**config.mk**
```make
export PLATFORM = asap7
export DESIGN_NAME = fsm_fetch_dispatch_flat
export DESIGN_NICKNAME = d
export VERILOG_FILES = /design/src/rtl/ctrl_pkg.sv /design/src/rtl/fsm_fetch_dispatch_if.sv /design/src/rtl/op_onehot.sv /design/src/rtl/fsm_fetch_dispatch.sv /design/src/flat_wrapper.sv
export SDC_FILE = /design/constraint.sdc
export NUM_CORES = 1
export LEC_CHECK = 0
export BUFFER_PORTS_ARGS = -buffer_cell BUFx2_ASAP7_75t_R
export CORE_ASPECT_RATIO = 1.75
export CORE_MARGIN = 1
export CORE_UTILIZATION = 25
export CORNER = BC
export DETAILED_ROUTE_END_ITERATION = 12
export PLACE_DENSITY = 0.51
export SYNTH_ARGS = -nofsm -noshare
export SYNTH_HDL_FRONTEND = slang
export SYNTH_SLANG_ARGS = --single-unit
```
**constraint.sdc**
```tcl
# times in ps, capacitances in fF
create_clock -name clk -period 172 [get_ports clk]
set_input_delay 34.4 -clock clk [delete_from_list [all_inputs] [get_ports clk]]
set_output_delay 34.4 -clock clk [all_outputs]
set_load 2 [all_outputs]
```
**src/rtl/ctrl_pkg.sv**
```systemverilog
// Shared Control Unit definitions: opcode indices, sequencer states, trap causes
// and the sub-FSM class used to route each instruction.
package ctrl_pkg;

    // Opcode indices are ins[6:2] of the RV base encoding.
    localparam logic [4:0] OPC_LOAD      = 5'd0;
    localparam logic [4:0] OPC_LOAD_FP   = 5'd1;
    localparam logic [4:0] OPC_OP_IMM    = 5'd4;
    localparam logic [4:0] OPC_AUIPC     = 5'd5;
    localparam logic [4:0] OPC_OP_IMM_32 = 5'd6;
    localparam logic [4:0] OPC_STORE     = 5'd8;
    localparam logic [4:0] OPC_STORE_FP  = 5'd9;
    localparam logic [4:0] OPC_OP        = 5'd12;
    localparam logic [4:0] OPC_LUI       = 5'd13;
    localparam logic [4:0] OPC_OP_32     = 5'd14;
    localparam logic [4:0] OPC_OP_FP     = 5'd20;
    localparam logic [4:0] OPC_BRANCH    = 5'd24;
    localparam logic [4:0] OPC_JALR      = 5'd25;
    localparam logic [4:0] OPC_JAL       = 5'd27;

    typedef enum logic [2:0] {
        ST_FETCH    = 3'd0,
        ST_DECODE   = 3'd1,
        ST_DISPATCH = 3'd2,
        ST_WAIT     = 3'd3,
        ST_TRAP     = 3'd4
    } state_e;

    typedef enum logic [1:0] {
        TRAP_NONE    = 2'b00,
        TRAP_ILLEGAL = 2'b01,
        TRAP_TIMEOUT = 2'b10
    } trap_cause_e;

    typedef enum logic [2:0] {
        CLS_NONE   = 3'd0,
        CLS_ALU    = 3'd1,
        CLS_MEM    = 3'd2,
        CLS_BRANCH = 3'd3,
        CLS_JUMP   = 3'd4,
        CLS_FP     = 3'd5
    } op_class_e;

    function automatic op_class_e opc_class(input logic [4:0] opc);
        case (opc)
            OPC_OP_IMM, OPC_AUIPC, OPC_OP_IMM_32,
            OPC_OP, OPC_LUI, OPC_OP_32:              return CLS_ALU;
            OPC_LOAD, OPC_LOAD_FP,
            OPC_STORE, OPC_STORE_FP:                 return CLS_MEM;
            OPC_BRANCH:                              return CLS_BRANCH;
            OPC_JALR, OPC_JAL:                       return CLS_JUMP;
            OPC_OP_FP:                               return CLS_FP;
            default:                                 return CLS_NONE;
        endcase
    endfunction

endpackage

```
**src/rtl/fsm_fetch_dispatch_if.sv**
```systemverilog
// Instruction-memory fetch handshake between the sequencer (master) and imem (slave).
interface fsm_fetch_dispatch_if #(
    parameter int unsigned XLEN = 64
);
    logic [XLEN-1:0] imem_addr;
    logic            imem_req;
    logic            imem_ready;
    logic [31:0]     imem_rdata;

    modport master (
        output imem_addr,
        output imem_req,
        input  imem_ready,
        input  imem_rdata
    );

    modport slave (
        input  imem_addr,
        input  imem_req,
        output imem_ready,
        output imem_rdata
    );
endinterface

```
**src/rtl/op_onehot.sv**
```systemverilog
// Combinational opcode decode: one-hot code vector, owning sub-FSM class and
// illegal flag. Illegal encodings produce an all-zero code.
module op_onehot
    import ctrl_pkg::*;
(
    input  logic [6:0]  op,
    output logic [31:0] code,
    output op_class_e   op_class,
    output logic        illegal
);

    always_comb begin
        op_class = opc_class(op[6:2]);
        illegal  = (op[1:0] != 2'b11) || (op_class == CLS_NONE);
        code     = illegal ? '0 : (32'd1 << op[6:2]);
    end

endmodule

```
**src/rtl/fsm_fetch_dispatch.sv**
```systemverilog
// Control Unit top sequencer: fetch, decode, dispatch one start pulse to the
// owning sub-FSM, then wait for its PC update; traps on illegal ops and timeouts.
module fsm_fetch_dispatch
    import ctrl_pkg::*;
#(
    parameter int unsigned TIMEOUT = 15,
    parameter int unsigned XLEN    = 64
) (
    input  logic                clk,
    input  logic                rst_n,
    input  logic [XLEN-1:0]     pc,
    fsm_fetch_dispatch_if.master imem,
    input  logic                pc_done,
    output logic [31:0]         ins,
    output logic [31:0]         code,
    output logic                start_alu,
    output logic                start_mem,
    output logic                start_branch,
    output logic                start_jump,
    output logic                start_fp,
    output logic                busy,
    output logic [1:0]          trap_cause
);

    localparam logic [7:0] TIMEOUT_CNT = 8'(TIMEOUT);

    state_e     state;
    logic [7:0] wait_cnt;
    logic [31:0] dec_code;
    op_class_e  dec_class;
    logic       dec_illegal;

    op_onehot u_op_onehot (
        .op       (ins[6:0]),
        .code     (dec_code),
        .op_class (dec_class),
        .illegal  (dec_illegal)
    );

    // Request is suppressed while reset is held so the reset cycle issues no fetch.
    assign imem.imem_addr = pc;
    assign imem.imem_req  = rst_n && (state == ST_FETCH);
    assign busy           = (state != ST_TRAP);

    always_ff @(posedge clk) begin
        if (!rst_n) begin
            state        <= ST_FETCH;
            ins          <= '0;
            code         <= '0;
            start_alu    <= 1'b0;
            start_mem    <= 1'b0;
            start_branch <= 1'b0;
            start_jump   <= 1'b0;
            start_fp     <= 1'b0;
            trap_cause   <= TRAP_NONE;
            wait_cnt     <= '0;
        end else begin
            start_alu    <= 1'b0;
            start_mem    <= 1'b0;
            start_branch <= 1'b0;
            start_jump   <= 1'b0;
            start_fp     <= 1'b0;
            case (state)
                ST_FETCH: begin
                    if (imem.imem_ready) begin
                        ins   <= imem.imem_rdata;
                        state <= ST_DECODE;
                    end
                end
                ST_DECODE: begin
                    if (dec_illegal) begin
                        code       <= '0;
                        trap_cause <= TRAP_ILLEGAL;
                        state      <= ST_TRAP;
                    end else begin
                        code         <= dec_code;
                        start_alu    <= (dec_class == CLS_ALU);
                        start_mem    <= (dec_class == CLS_MEM);
                        start_branch <= (dec_class == CLS_BRANCH);
                        start_jump   <= (dec_class == CLS_JUMP);
                        start_fp     <= (dec_class == CLS_FP);
                        state        <= ST_DISPATCH;
                    end
                end
                ST_DISPATCH: begin
                    wait_cnt <= '0;
                    state    <= ST_WAIT;
                end
                ST_WAIT: begin
                    // wait_cnt holds completed WAIT cycles, so +1 counts the current one.
                    wait_cnt <= wait_cnt + 8'd1;
                    if (pc_done) begin
                        state <= ST_FETCH;
                    end else if (wait_cnt + 8'd1 == TIMEOUT_CNT) begin
                        trap_cause <= TRAP_TIMEOUT;
                        state      <= ST_TRAP;
                    end
                end
                ST_TRAP: begin
                    state <= ST_TRAP;
                end
                default: begin
                    state <= ST_FETCH;
                end
            endcase
        end
    end

endmodule

```
**src/flat_wrapper.sv**
```systemverilog
// flat-port wrapper written by rule: the top's interface ports become plain ports
module fsm_fetch_dispatch_flat import ctrl_pkg::*;
#(
    parameter int unsigned TIMEOUT = 15,
    parameter int unsigned XLEN    = 64
)
  (clk, rst_n, pc, pc_done, ins, code, start_alu, start_mem, start_branch, start_jump, start_fp, busy, trap_cause, imem_imem_addr, imem_imem_req, imem_imem_ready, imem_imem_rdata);
  fsm_fetch_dispatch_if #(.XLEN(XLEN)) imem_i ();
  input  logic clk;
  input  logic rst_n;
  input  logic [XLEN-1:0] pc;
  input  logic pc_done;
  output logic [31:0] ins;
  output logic [31:0] code;
  output logic start_alu;
  output logic start_mem;
  output logic start_branch;
  output logic start_jump;
  output logic start_fp;
  output logic busy;
  output logic [1:0] trap_cause;
  output wire logic [$bits(imem_i.imem_addr)-1:0] imem_imem_addr;
  output wire logic [$bits(imem_i.imem_req)-1:0] imem_imem_req;
  input wire logic [$bits(imem_i.imem_ready)-1:0] imem_imem_ready;
  input wire logic [$bits(imem_i.imem_rdata)-1:0] imem_imem_rdata;
  assign imem_imem_addr = imem_i.imem_addr;
  assign imem_imem_req = imem_i.imem_req;
  assign imem_i.imem_ready = imem_imem_ready;
  assign imem_i.imem_rdata = imem_imem_rdata;
  fsm_fetch_dispatch #(.TIMEOUT(TIMEOUT), .XLEN(XLEN)) u_core (.clk(clk), .rst_n(rst_n), .pc(pc), .imem(imem_i), .pc_done(pc_done), .ins(ins), .code(code), .start_alu(start_alu), .start_mem(start_mem), .start_branch(start_branch), .start_jump(start_jump), .start_fp(start_fp), .busy(busy), .trap_cause(trap_cause));
endmodule
```
# --- Word-level counts from Yosys, hierarchy flattened ---
# Memories as Yosys holds them, arrays and structs flattened. A register that Yosys moved wholly into a read port is not among the register bits.
# Index checks and enable logic that the tools add are counted.
word_totals:
  ff_bits: 82
  rom_bits: 96
  input_bits: 100
  out_inout_bits: 137
  wordCells: 55
  memories: 1
classes:
  n_addsub: 1
  n_eq_ne: 17
  shift: 1
  n_mux: 13
  bitwise: 2
  n_reduce_logical: 10
memory_table:
  columns: ["name", "words", "word_bits", "rd", "rd_ports_with_merged_regs", "write_ports", "line_no", "rtl"]
  rows:
  - ["(no name shown)", 32, 3, 1, 1, 0, "ctrl_pkg.sv:45", "case (opc)"]
ops:
  columns: ["operator", "count"]
  rows:
  - ["32-bit 2-to-1 mux", 1]
  - ["1-bit by 5-bit left shift with 32-bit output (first input constant)", 1]
  - ["8-bit one-hot mux with 2 select lines", 1]
  - ["3-bit one-hot mux with 5 select lines", 1]
  - ["3-bit by 2-bit == test with 1-bit output (second input constant)", 4]
  - ["3-bit 2-to-1 mux", 4]
  - ["5-bit 2-to-1 mux", 2]
  - ["3-bit == test (second input constant)", 3]
  - ["8-bit by 1-bit adder with 8-bit output (second input constant)", 1]
  - ["8-bit by 4-bit == test with 1-bit output (second input constant)", 1]
  - ["3-bit by 1-bit == test with 1-bit output (second input constant)", 2]
  - ["3-bit zero test", 2]
  - ["2-bit 2-to-1 mux", 3]
  - ["2-bit != test (second input constant)", 3]
  - ["2-bit by 1-bit != test with 1-bit output (second input constant)", 2]
  - ["2-bit one-hot mux with 2 select lines", 1]
  - ["2-bit AND reduction", 2]
  - ["4-bit AND reduction", 1]
  - ["2-bit nonzero test", 2]
  - ["3-bit by 2-bit != test with 1-bit output (second input constant)", 1]
  - ["3-bit != test (second input constant)", 1]
  - ["3-bit OR reduction", 1]
  - ["1-bit NOT", 2]
  - ["1-bit logical AND", 1]
  - ["1-bit logical OR", 1]

# --- Logic depth before layout (Yosys ltp) ---
# Gate-level depths: netlist (run 1).
depth:
  ltp_word: 5
  ltp_mapped: 7
  depth_no_buf: 5

# --- By module ---
# From an unflattened synthesis (run 1), not the netlist that was laid out.
hier_totals:
  hier_cells: 484
  hier_area_um2: 58.582
by_module_without_submodules:
  columns: ["mod", "instances", "cells_each", "area_each_um2"]
  rows:
  - ["fsm_fetch_dispatch", 1, 423, 53.173]
  - ["op_onehot", 1, 61, 5.409]

# --- Worst setup path before layout (run 1) ---
# Ideal clock, no wire load.
synth_timing:
  path_type: "reg2reg"
  from: "reg u_core.state[2]"
  to: "reg u_core.u_op_onehot.op_class[2] (netlist name)"
  setup_time_ps: 15.1
  arrival_time_ps: 159.2
  required_time_ps: 156.9
  slack_ps: -2.3
  stages_incl_launch_ff: 7
  n_path_buf: 2
  period_less_slack_ps: 174.3
  path_cell_list: "DFFHQNx1 > BUFx6f > AND4x2 > BUFx6f > AND5x1 > AO21x1 > AO22x2"
synth_via:
  elab_chain_len: 4
synth_rtl:
  columns: ["element", "line_no", "rtl"]
  rows:
  - ["start: declaration", "fsm_fetch_dispatch.sv:27", "state_e state;"]
  - ["start signal: assignment", "fsm_fetch_dispatch.sv:47", "state <= ST_FETCH;"]
  - ["start signal: assignment", "fsm_fetch_dispatch.sv:67", "state <= ST_DECODE;"]
  - ["start signal: assignment", "fsm_fetch_dispatch.sv:74", "state <= ST_TRAP;"]
  - ["3-bit zero test", "fsm_fetch_dispatch.sv:63", "case (state)"]
  - ["2-bit AND reduction (no line)", null, null]
  - ["5-bit 2-to-1 mux (no line) (2 in series)", null, null]
# Every way passes these cells.
# A chain may end at the register's enable or synchronous reset.

# --- Final worst setup path (run 1) ---
layout_timing:
  from: "reg u_core.state[1]"
  to: "out imem_imem_req"
layout_via:
  elab_chain_len: 2
layout_rtl:
  columns: ["element", "line_no", "rtl"]
  rows:
  - ["3-bit zero test", "fsm_fetch_dispatch.sv:42", "assign imem.imem_req = rst_n && (state == ST_FETCH);"]
  - ["1-bit logical AND", "fsm_fetch_dispatch.sv:42", null]
  - ["end: declaration", "flat_wrapper.sv:23", "output wire logic [$bits(imem_i.imem_req)-1:0] imem_imem_req;"]
# Every way passes these cells.

==> results of run 1 <==
==> registers in the layout (all words and copies together), names as in the netlist, 2 cells and up <==
name                         cells
u_core.wait_cnt                  8
u_core.u_op_onehot.op_class      3
u_core.state                     3
u_core.ins                      32
u_core.code                     32
u_core.trap_cause                2
==> routing by layer <==
metal | track usage (%) | vias up | wire length (microns)
M4 | 2.136 | 153 | 104
M1 | - | 1787 | -
M3 | 12.34 | 237 | 750
M6 | 0.08048 | 0 | 0
M2 | 9.496 | 2237 | 466
M5 | 3.016 | 8 | 90
M7 | 0 | - | 0
==> cells in the final DEF, fill, tap and decap left out, types with 3 or more instances in the layout <==
cell type and n:
DFFHQNx1_ASAP7_75t_R 82, NAND2x1_ASAP7_75t_R 6, AO21x1_ASAP7_75t_R 7, OR4x1_ASAP7_75t_R 4, OAI21x1_ASAP7_75t_R 3, AOI21x1_ASAP7_75t_R 4, BUFx6f_ASAP7_75t_R 11, OR5x1_ASAP7_75t_R 3
INVx2_ASAP7_75t_R 4, BUFx4f_ASAP7_75t_R 4, OA211x2_ASAP7_75t_R 35, BUFx4_ASAP7_75t_R 9, OR3x2_ASAP7_75t_R 4, NOR2x1_ASAP7_75t_R 14, AO32x1_ASAP7_75t_R 3, AND2x2_ASAP7_75t_R 35
OR2x2_ASAP7_75t_R 33, OR3x1_ASAP7_75t_R 4, AND4x1_ASAP7_75t_R 13, OA22x2_ASAP7_75t_R 3, AND3x2_ASAP7_75t_R 3, OA21x2_ASAP7_75t_R 12, AND3x1_ASAP7_75t_R 12, BUFx2_ASAP7_75t_R 123
BUFx12_ASAP7_75t_R 3, INVx1_ASAP7_75t_R 88, BUFx3_ASAP7_75t_R 45, DFFHQNx2_ASAP7_75t_R 3, OAI22x1_ASAP7_75t_R 29
==> repair_timing <==
action | CTS | global route
setup buffers | 9 | 9
gates resized for setup | 11 | 16
endpoints found under the setup margin | 22 | 41
endpoints found under the hold margin | 2 | 15
pin swaps | 2 | 7
hold buffers | 2 | 15
cloned | 0 | 0
==> layout make-up <==
cell class | count | area (sq um) | share of cell area, %
Multi-Input combinational cell | 238 | 25.46 | 33.48
Inverter | 92 | 4.082 | 5.369
Tap cell | 150 | 4.374 | 5.753
Clock buffer | 16 | 2.362 | 3.106
Sequential cell | 85 | 24.83 | 32.66
Timing Repair Buffer | 181 | 14.93 | 19.64
==> path summary, 6_finish.rpt <==
check | cells after the start | slack (ps) | from | endpoint
setup / recovery | 5 | -29 | u_core.state[1]$_SDFFE_PN0P_ | imem_imem_req
setup reg to reg | 7 | -15 | u_core.state[2]$_SDFFE_PN0P_ | u_core.u_op_onehot.op_class[0]$_DFF_P_
hold reg to reg | 2 | 46 | u_core.trap_cause[0]$_SDFFE_PN0P_ | u_core.trap_cause[0]$_SDFFE_PN0P_
hold / removal | 3 | 3 | pc_done | u_core.trap_cause[0]$_SDFFE_PN0P_
==> cells in the mapped netlist <==
master and number:
INVx1_ASAP7_75t_R 90, BUFx2_ASAP7_75t_R 86, DFFHQNx1_ASAP7_75t_R 85, AND2x2_ASAP7_75t_R 36, OA211x2_ASAP7_75t_R 35, OR2x2_ASAP7_75t_R 35, OAI22x1_ASAP7_75t_R 29, AND3x1_ASAP7_75t_R 16
NOR2x1_ASAP7_75t_R 14, AND4x1_ASAP7_75t_R 13, OA21x2_ASAP7_75t_R 12, OR3x1_ASAP7_75t_R 8, AO21x1_ASAP7_75t_R 7, NAND2x1_ASAP7_75t_R 7, AOI21x1_ASAP7_75t_R 4, OR4x1_ASAP7_75t_R 4
AO32x1_ASAP7_75t_R 3, BUFx3_ASAP7_75t_R 3, OA22x2_ASAP7_75t_R 3, OAI21x1_ASAP7_75t_R 3, OR5x1_ASAP7_75t_R 3, BUFx6f_ASAP7_75t_R 2, INVx2_ASAP7_75t_R 2, AND4x2_ASAP7_75t_R 1
AND5x1_ASAP7_75t_R 1, AO21x2_ASAP7_75t_R 1, AO22x2_ASAP7_75t_R 1, AOI22x1_ASAP7_75t_R 1, NOR3x1_ASAP7_75t_R 1
==> critical path: stages, from the launching register on <==
cell and delay, ps:
DFFHQNx1_ASAP7_75t_R 41, BUFx3_ASAP7_75t_R 17, AND3x4_ASAP7_75t_R 21, BUFx6f_ASAP7_75t_R 12, AND2x4_ASAP7_75t_R 13, BUFx6f_ASAP7_75t_R 12
==> logic make-up (layout without fill, tap and decap cells) <==
kind of cell / count (synthesis) / count (layout)
buffers and inverters: 183 / 289
AND/OR/NAND/NOR: 139 / 139
AO/OA/AOI/OAI: 99 / 99
flip-flops: 85 / 85
==> metrics by stage <==
stage,util [%],TNS [ps]
after floorplan,-,0
after global placement,29.65,-78.08
after global routing,32.04,-270.2
after CTS,31.16,-146.6
after detailed placement,29.65,-133.5
final,32.04,-160.4
==> power by group through the flow <==
| stage | Sequential (mW) | Clock, mW | Combinational, mW |
|---|---|---|---|
| after floorplan | 0.849 | 0 | 0.330 |
| after global placement | 0.851 | 0 | 0.408 |
| after detailed placement | 0.851 | 0 | 0.413 |
| after CTS | 0.820 | 0.627 | 0.436 |
| after global routing | 0.822 | 0.647 | 0.477 |
| final | 0.820 | 0.615 | 0.457 |
==> results.ini, run 1 <==
[drt]
drt_iter0_drc=68
total_drc_errors_in_the_routed_layout=0
num_vias=4422
routed_via_density=5.803
postRouteAntennaNets=0
dr.pass1.iters=3
totalWireLength_microns=1412
route.detailed.wl_per_inst_microns=1.853

[timing]
period_share_pct=116.8
clock.fmax_mhz=4979
final_worst_hold_slack_ps=2.778
final_worst_clock_skew_ps=3.397
period_minus_slack_ps=200.9
grt_setup_unrepaired=true
final-setup-viol-count=22
max_slew.worst_pin.slew_ps=54.35
hold_viol=0
slew_headroom_pct=83.01
report.final.slew_viol_count=0
layout_setup_ws_ps=-28.86

[synth]
synth_seq_cells=85
synth_comb_area_leader=simple AND/OR/NAND/NOR gates
synth.top_cell.area_share_pct=41.01
yosysWarningCount=1
synthAdderAreaFrac_pct=0
syn_nets=606
synth_top_cells_by_area=DFFHQNx1_ASAP7_75t_R 41%, BUFx2_ASAP7_75t_R 10%, OAI22x1_ASAP7_75t_R 7.0%
postSynthAreaPerCell_sq_um=0.1194
netlist.top_cell.by_area=DFFHQNx1_ASAP7_75t_R
synthesis.area_sq_um=60.43
synth-seq-area-share_pct=41.01
synthXorXnorAreaFrac_pct=0
synth_cells=506
yosysUniqueCellTypes=29
synthSimpleGateAreaFrac_pct=20.89
synth_compound_area_share_pct=20.10

[pwr]
swShare_pct=26.16
sum_of_internal_switching_and_leakage_power_mw=1.892
max-vdd-ir-drop_mv=4.904
seq_power_share_pct=43.4
power_dens_cells_nw_per_um2=24890
pwr-share-comb_pct=24.1
leakagePower_nw=50.16
part_of_the_power_in_the_clock_network_pct=32.5
p_int_mw=1.397
p_sw_mw=0.4951

[run_status]
violated_checks=setup timing
status=finished with violations

[die]
initial_utilization_pct=25.47
row_count=75
die-area_sq_um=310.4
core_region_area_sq_um=237.3
die_width_microns=13.75
die_height_microns=22.57
design.portCount=237

[clock_network]
clock-root-buffer=BUFx4_ASAP7_75t_R
htreeDepth=3
insertion_delay_ps=50
clk_pin_slew_worst_paths_ps=20
cts_tree=built
ctsLongestPathBuffers=2
cts.sinks=85
tritoncts.num_buffers=9

[placed_design]
dp_slack_ps=-12.01
globalplace.congestion=0.5254
dp.cells=716
place.port_buffers=108
dp_hpwl_microns=1113
total_placed_instance_area_sq_um=70.35

[global_routing]
grt_pass1_vias=4333
grt_pass1_wl_microns=2162
grt_overall_usage_pct=5.556
grt-ovfl-total=0
grt_start_max_net_pins=30

[finish]
antenna_cells=0
final_cell_area_sq_um=76.03
synthToLayoutAreaGrowth_pct=25.81
design.final.nets=707
finish.cell_count_without_fillers=762
fill_cells=1157
layout-drive-gt1-share_pct=55.23

[critical_path]
crit_arrival_ps=166
end_kind=output pin
cp-start-kind=flop
cp_max_fo=3
required_ps=138
critPathKind=flop to output pin

[worst_hold_path]
hold_class=input port to flop

[job]
maxCapViolCount=0

Power figures use the tool's default switching activity.
==> run 2: changes to the inputs <==
--- a/config.mk
+++ b/config.mk
@@ -5,6 +5,7 @@
 export SDC_FILE = /design/constraint.sdc
 export NUM_CORES = 1
 export LEC_CHECK = 0
+export ABC_AREA = 1
 export BUFFER_PORTS_ARGS = -buffer_cell BUFx2_ASAP7_75t_R
 export CORE_ASPECT_RATIO = 1.75
 export CORE_MARGIN = 1
==> results.ini, run 2 <==
[run_status]
status=finished with violations
violated_checks=setup timing

[die]
die_width_microns=14.07
core_region_area_sq_um=250.4
design.portCount=237
initial_utilization_pct=25.47
die_height_microns=23.13
row_count=77
die-area_sq_um=325.4

[placed_design]
place.port_buffers=108
globalplace.congestion=0.5170
dp_hpwl_microns=1112
dp_slack_ps=-10.25
total_placed_instance_area_sq_um=75.09

[drt]
totalWireLength_microns=1458
routed_via_density=5.418
postRouteAntennaNets=0
num_vias=4519
dr.pass1.iters=3
total_drc_errors_in_the_routed_layout=0
drt_iter0_drc=57
route.detailed.wl_per_inst_microns=1.748

[critical_path]
worst_path_largest_cell_delay_ps=49
crit_top_cell=BUFx3_ASAP7_75t_R
required_ps=138
crit_path_buffers_inverters=2
end_kind=output pin
crit_arrival_ps=165
cp_max_fo=4
critical_path_cell_list=AND2x4 > NAND2x2 > BUFx3 > NOR2x1 > BUFx3
timing.critical_path.max_delay_family=flip-flops
cell_with_the_largest_stage_delay_on_the_worst_path=DFFHQNx2_ASAP7_75t_R
critPathKind=flop to output pin
cp-start-kind=flop

[synth]
synth_cells=561
synthesis.area_sq_um=63.76
synth.top_cell.area_share_pct=38.87
netlist.top_cell.by_area=DFFHQNx1_ASAP7_75t_R
synth-seq-area-share_pct=38.87
postSynthAreaPerCell_sq_um=0.1137
synth_seq_cells=85
synthTopCellsByCount=94 x INVx1_ASAP7_75t_R, 85 x DFFHQNx1_ASAP7_75t_R, 83 x BUFx2_ASAP7_75t_R
synth.most_common_cell=INVx1_ASAP7_75t_R
yosysUniqueCellTypes=30
dominantRegCellSynth=DFFHQNx1_ASAP7_75t_R
postSynth.asyncResetShare_pct=0
synth_top_cells_by_area=DFFHQNx1_ASAP7_75t_R 39%, BUFx2_ASAP7_75t_R 9.5%, OA21x2_ASAP7_75t_R 9.0%
yosysWarningCount=1
syn_nets=661

[timing]
clock.fmax_mhz=5008
report.final.slew_viol_count=0
layout_setup_ws_ps=-27.67
hold_viol=0
grt_setup_unrepaired=true
max_slew.worst_pin.slew_ps=41.55
final_worst_clock_skew_ps=2.750
setup_tns_ps=-931.8
period_share_pct=116.1
final-setup-viol-count=80
period_minus_slack_ps=199.7
slew_headroom_pct=87.02

[global_routing]
grt_overall_usage_pct=5.597
gr-usage-m2_pct=9.831
grt_busiest_layer=M3
grt_pass1_vias=4378
grt_pass1_wl_microns=2213
grt-ovfl-total=0
groute.layer.m4.usage_pct=2.342
grt_start_max_net_pins=28
groute.layer.m3.usage_pct=12.01

[pwr]
sum_of_internal_switching_and_leakage_power_mw=1.980
p_int_mw=1.437
max-vdd-ir-drop_mv=5.103
leakagePower_nw=56.26
power_dens_cells_nw_per_um2=24080
p_sw_mw=0.5431
seq_power_share_pct=41.4
part_of_the_power_in_the_clock_network_pct=34.5
pwr-share-comb_pct=24.2
swShare_pct=27.43

[finish]
finish.utilization_pct=32.85
synthToLayoutAreaGrowth_pct=28.97
antenna_cells=0
regs_by_ff_count=u_core.code: 32 flops, u_core.ins: 32 flops, u_core.wait_cnt: 8 flops
layout-drive-gt1-share_pct=50.88
design.final.nets=775
multi_input_comb_area_sq_um=29.29
mostFrequentLayoutCell=BUFx2_ASAP7_75t_R
fill_cells=1218
seqCellArea_sq_um=24.83
final_cell_area_sq_um=82.23
most-common-layout-cells=107 x BUFx2_ASAP7_75t_R, 87 x INVx1_ASAP7_75t_R, 82 x DFFHQNx1_ASAP7_75t_R, 62 x BUFx3_ASAP7_75t_R, 56 x OA21x2_ASAP7_75t_R

[clock_network]
clk_pin_slew_worst_paths_ps=20
cts_tree=built
cts.sinks=85
tritoncts.num_buffers=9
htreeDepth=3
ctsLongestPathBuffers=2
clock-root-buffer=BUFx4_ASAP7_75t_R
insertion_delay_ps=50

[job]
maxCapViolCount=0

[worst_hold_path]
hold_class=input port to flop

==> run 2: power groups by stage <==
| stage | clock network, mW | registers, mW | logic, mW |
|---|---|---|---|
| floorplan | 0 | 0.852 | 0.330 |
| global placement | 0 | 0.849 | 0.417 |
| detailed placement | 0 | 0.849 | 0.416 |
| CTS | 0.697 | 0.819 | 0.451 |
| global route | 0.720 | 0.820 | 0.501 |
| finish | 0.683 | 0.819 | 0.478 |
==> run 2: worst register-to-register path, stage by stage (launching register included) <==
cell and delay [ps]:
DFFHQNx2_ASAP7_75t_R 52, BUFx3_ASAP7_75t_R 20, BUFx6f_ASAP7_75t_R 12, BUFx6f_ASAP7_75t_R 12, NOR2x2_ASAP7_75t_R 11, BUFx6f_ASAP7_75t_R 16
INVx4_ASAP7_75t_R 6, OR4x1_ASAP7_75t_R 26, NAND2x1_ASAP7_75t_R 11, OA211x2_ASAP7_75t_R 20
==> run 2: repair_timing <==
item / in CTS / in global routing
pin swaps: 17 / 24
endpoints found under the hold margin: 0 / 1
gates resized for setup: 28 / 26
hold buffers: 0 / 1
setup buffers: 16 / 13
endpoints found under the setup margin: 45 / 78
cloned: 1 / 2
==> run 2: metal layers <==
metal	routed length, microns	vias up
M1	-	1906
M2	494	2264
M3	767	168
M4	107	177
M5	88	4
M6	0	0
M7	0	-
==> run 2: cell type report <==
type | instances | area share, %
well taps | 154 | 5.461
repair buffers | 190 | 19.89
inverters | 99 | 5.621
clock inverters | 2 | 0.1773
clock buffers | 14 | 3.032
multi-input cells | 290 | 35.62
flip-flops and latches | 85 | 30.19
==> run 2: metrics by stage <==
stage / std cells / hold WS [ps]
after CTS: 823 / 1.620
final: 834 / 7.213
after detailed placement: 790 / 44.08
after floorplan: 561 / 43.05
after global routing: 834 / 2.087
after global placement: 790 / 43.67
==> run 2: final timing paths <==
kind	start	endpoint	slack, ps	cells past startpoint
worst max register to register	u_core.state[1]$_SDFFE_PN0P_	u_core.wait_cnt[3]$_SDFFE_PN0P_	-20	9
worst max-delay path	u_core.state[0]$_SDFFE_PN0P_	imem_imem_req	-28	5
worst min-delay path	imem_imem_rdata[28]	u_core.ins[28]$_SDFFE_PN0P_	7	3
worst min register to register	u_core.trap_cause[1]$_SDFFE_PN0P_	u_core.trap_cause[1]$_SDFFE_PN0P_	46	3
==> run 2: cell families (layout without fill, tap and decap cells) <==
family,count (synthesis),after routing,share of synthesized area [%]
AOI/OAI and AO/OA,119,119,19.00
DFF,85,85,38.87
xor gates and xnor gates,1,1,0.2515
and+or+nand+nor,170,170,24.81
buffers and inverters,186,305,17.06
==> run 3: changes to the inputs <==
--- a/config.mk
+++ b/config.mk
@@ -16,3 +16,4 @@
 export SYNTH_ARGS = -nofsm -noshare
 export SYNTH_HDL_FRONTEND = slang
 export SYNTH_SLANG_ARGS = --single-unit
+export TNS_END_PERCENT = 10
==> results.ini, run 3 (same netlist as run 2, synthesis figures left out) <==
[critical_path]
timing.critical_path.max_delay_family=flip-flops
crit_path_buffers_inverters=2
r2r_start=u_core.state[0]$_SDFFE_PN0P_
cp_max_fo=4
critical_path_source=u_core.state[0]$_SDFFE_PN0P_
cp-start-kind=flop
end_kind=output pin
required_ps=138
cell_with_the_largest_stage_delay_on_the_worst_path=DFFHQNx2_ASAP7_75t_R
critPathKind=flop to output pin
crit_arrival_ps=168
crit_top_cell=BUFx3_ASAP7_75t_R
critical_path_cell_list=AND2x4 > NAND2x2 > BUFx3 > NOR2x1 > BUFx3
worst_path_largest_cell_delay_ps=49

[drt]
dr.pass1.iters=3
total_drc_errors_in_the_routed_layout=0
postRouteAntennaNets=0
drt_iter0_drc=33
num_vias=4541
route.detailed.wl_per_inst_microns=1.727
routed_via_density=5.524
totalWireLength_microns=1420

[timing]
final_worst_clock_skew_ps=3.908
report.final.slew_viol_count=0
clock.fmax_mhz=4936
layout_setup_ws_ps=-30.58
slew_headroom_pct=82.63
final_worst_hold_slack_ps=5.273
hold_viol=0
max_slew.worst_pin.slew_ps=55.59
period_minus_slack_ps=202.6
final-setup-viol-count=67
period_share_pct=117.8
grt_setup_unrepaired=true

[clock_network]
htreeDepth=3
cts_tree=built
cts.sinks=85
clock-root-buffer=BUFx4_ASAP7_75t_R
ctsLongestPathBuffers=2
insertion_delay_ps=52
tritoncts.num_buffers=9
clk_pin_slew_worst_paths_ps=21

[global_routing]
grt-ovfl-total=0
grt_pass1_wl_microns=2153
grt_start_max_net_pins=29
grt_pass1_vias=4362
grt_overall_usage_pct=5.452

[die]
core_region_area_sq_um=250.4
die_height_microns=23.13
design.portCount=237
row_count=77
initial_utilization_pct=25.47
die-area_sq_um=325.4
die_width_microns=14.07

[placed_design]
globalplace.congestion=0.5266
dp_hpwl_microns=1102
total_placed_instance_area_sq_um=75.50
place.port_buffers=108

[worst_hold_path]
min_delay_src=imem_imem_rdata[19]
hold_class=input port to flop

[finish]
mostFrequentLayoutCell=BUFx2_ASAP7_75t_R
final_cell_area_sq_um=80.41
antenna_cells=0
most-common-layout-cells=105 x BUFx2_ASAP7_75t_R, 91 x INVx1_ASAP7_75t_R, 82 x DFFHQNx1_ASAP7_75t_R, 56 x OA21x2_ASAP7_75t_R, 56 x BUFx3_ASAP7_75t_R
finish.utilization_pct=32.12
design.final.nets=763
synthToLayoutAreaGrowth_pct=26.12
regs_by_ff_count=u_core.code: 32 flops, u_core.ins: 32 flops, u_core.wait_cnt: 8 flops
layout-drive-gt1-share_pct=48.35
fill_cells=1230

[pwr]
leakagePower_nw=53.66
sum_of_internal_switching_and_leakage_power_mw=2.015
max-vdd-ir-drop_mv=7.223
power_dens_cells_nw_per_um2=25060

[run_status]
violated_checks=setup timing
status=finished with violations

[job]
maxCapViolCount=0

run 3: cell types whose count changed in the layout (fill, tap and decap cells not counted), sizes merged:
cell  change
BUF      -13
INV       +1
run 3: cell type report:
cell class / count / area (sq um) / share of cell area, %
multi-input cells: 290 / 28.56 / 35.52
flip-flops and latches: 85 / 24.83 / 30.88
repair buffers: 178 / 15.12 / 18.80
well taps: 154 / 4.491 / 5.585
inverters: 99 / 4.476 / 5.567
clock buffers: 13 / 2.668 / 3.318
clock inverters: 3 / 0.2624 / 0.3264
run 3: metal layers:
layer / GRT usage [%] / vias up / part of all wire [%] / wire, microns
M1: - / 1882 / - / -
M2: 9.138 / 2312 / 33 / 465
M3: 11.74 / 184 / 52 / 741
M4: 2.305 / 157 / 8.3 / 118
M5: 3.404 / 6 / 6.7 / 95
M6: 0.05900 / 0 / 0 / 0
M7: 0 / - / 0 / 0
run 3: stage by stage:
step | setup TNS [ps] | instances | worst slack [ps]
3_5_place_dp | -127.8 | 794 | -8.720
3_3_place_gp | -111.0 | 794 | -8.040
5_1_grt | -905.1 | 822 | -40.59
2_1_floorplan | -285.0 | 561 | -7.068
6_report | -542.3 | 822 | -30.58
4_1_cts | -552.5 | 814 | -34.62
run 3: repair_timing:
action	CTS	global route
endpoints found under the setup margin	32	85
gates resized for setup	8	17
endpoints found under the hold margin	0	1
gates cloned	0	1
pin swaps	8	11
setup buffers	4	7
hold buffers	0	1
run 3: worst min-delay path, stage by stage:
cell,delay [ps]
BUFx2_ASAP7_75t_R,10
OA21x2_ASAP7_75t_R,15
OA21x2_ASAP7_75t_R,11
run 3: report_power, final:
group	total [mW]	internal, mW	switching (mW)	leakage, nW
Combinational	0.453	0.220	0.234	36.9
Sequential	0.820	0.801	0.0181	14.0
Clock	0.742	0.444	0.298	2.71
Total	2.02	1.47	0.550	53.7
run 3: path summary, 6_finish.rpt:
kind / slack, ps / cells past startpoint / to
worst min register to register: 46 / 2 / u_core.ins[27]$_SDFFE_PN0P_
worst min-delay path: 5 / 3 / u_core.ins[19]$_SDFFE_PN0P_
worst max-delay path: -31 / 5 / imem_imem_req
worst max register to register: -20 / 11 / u_core.u_op_onehot.op_class[2]$_SDFF_PN0_
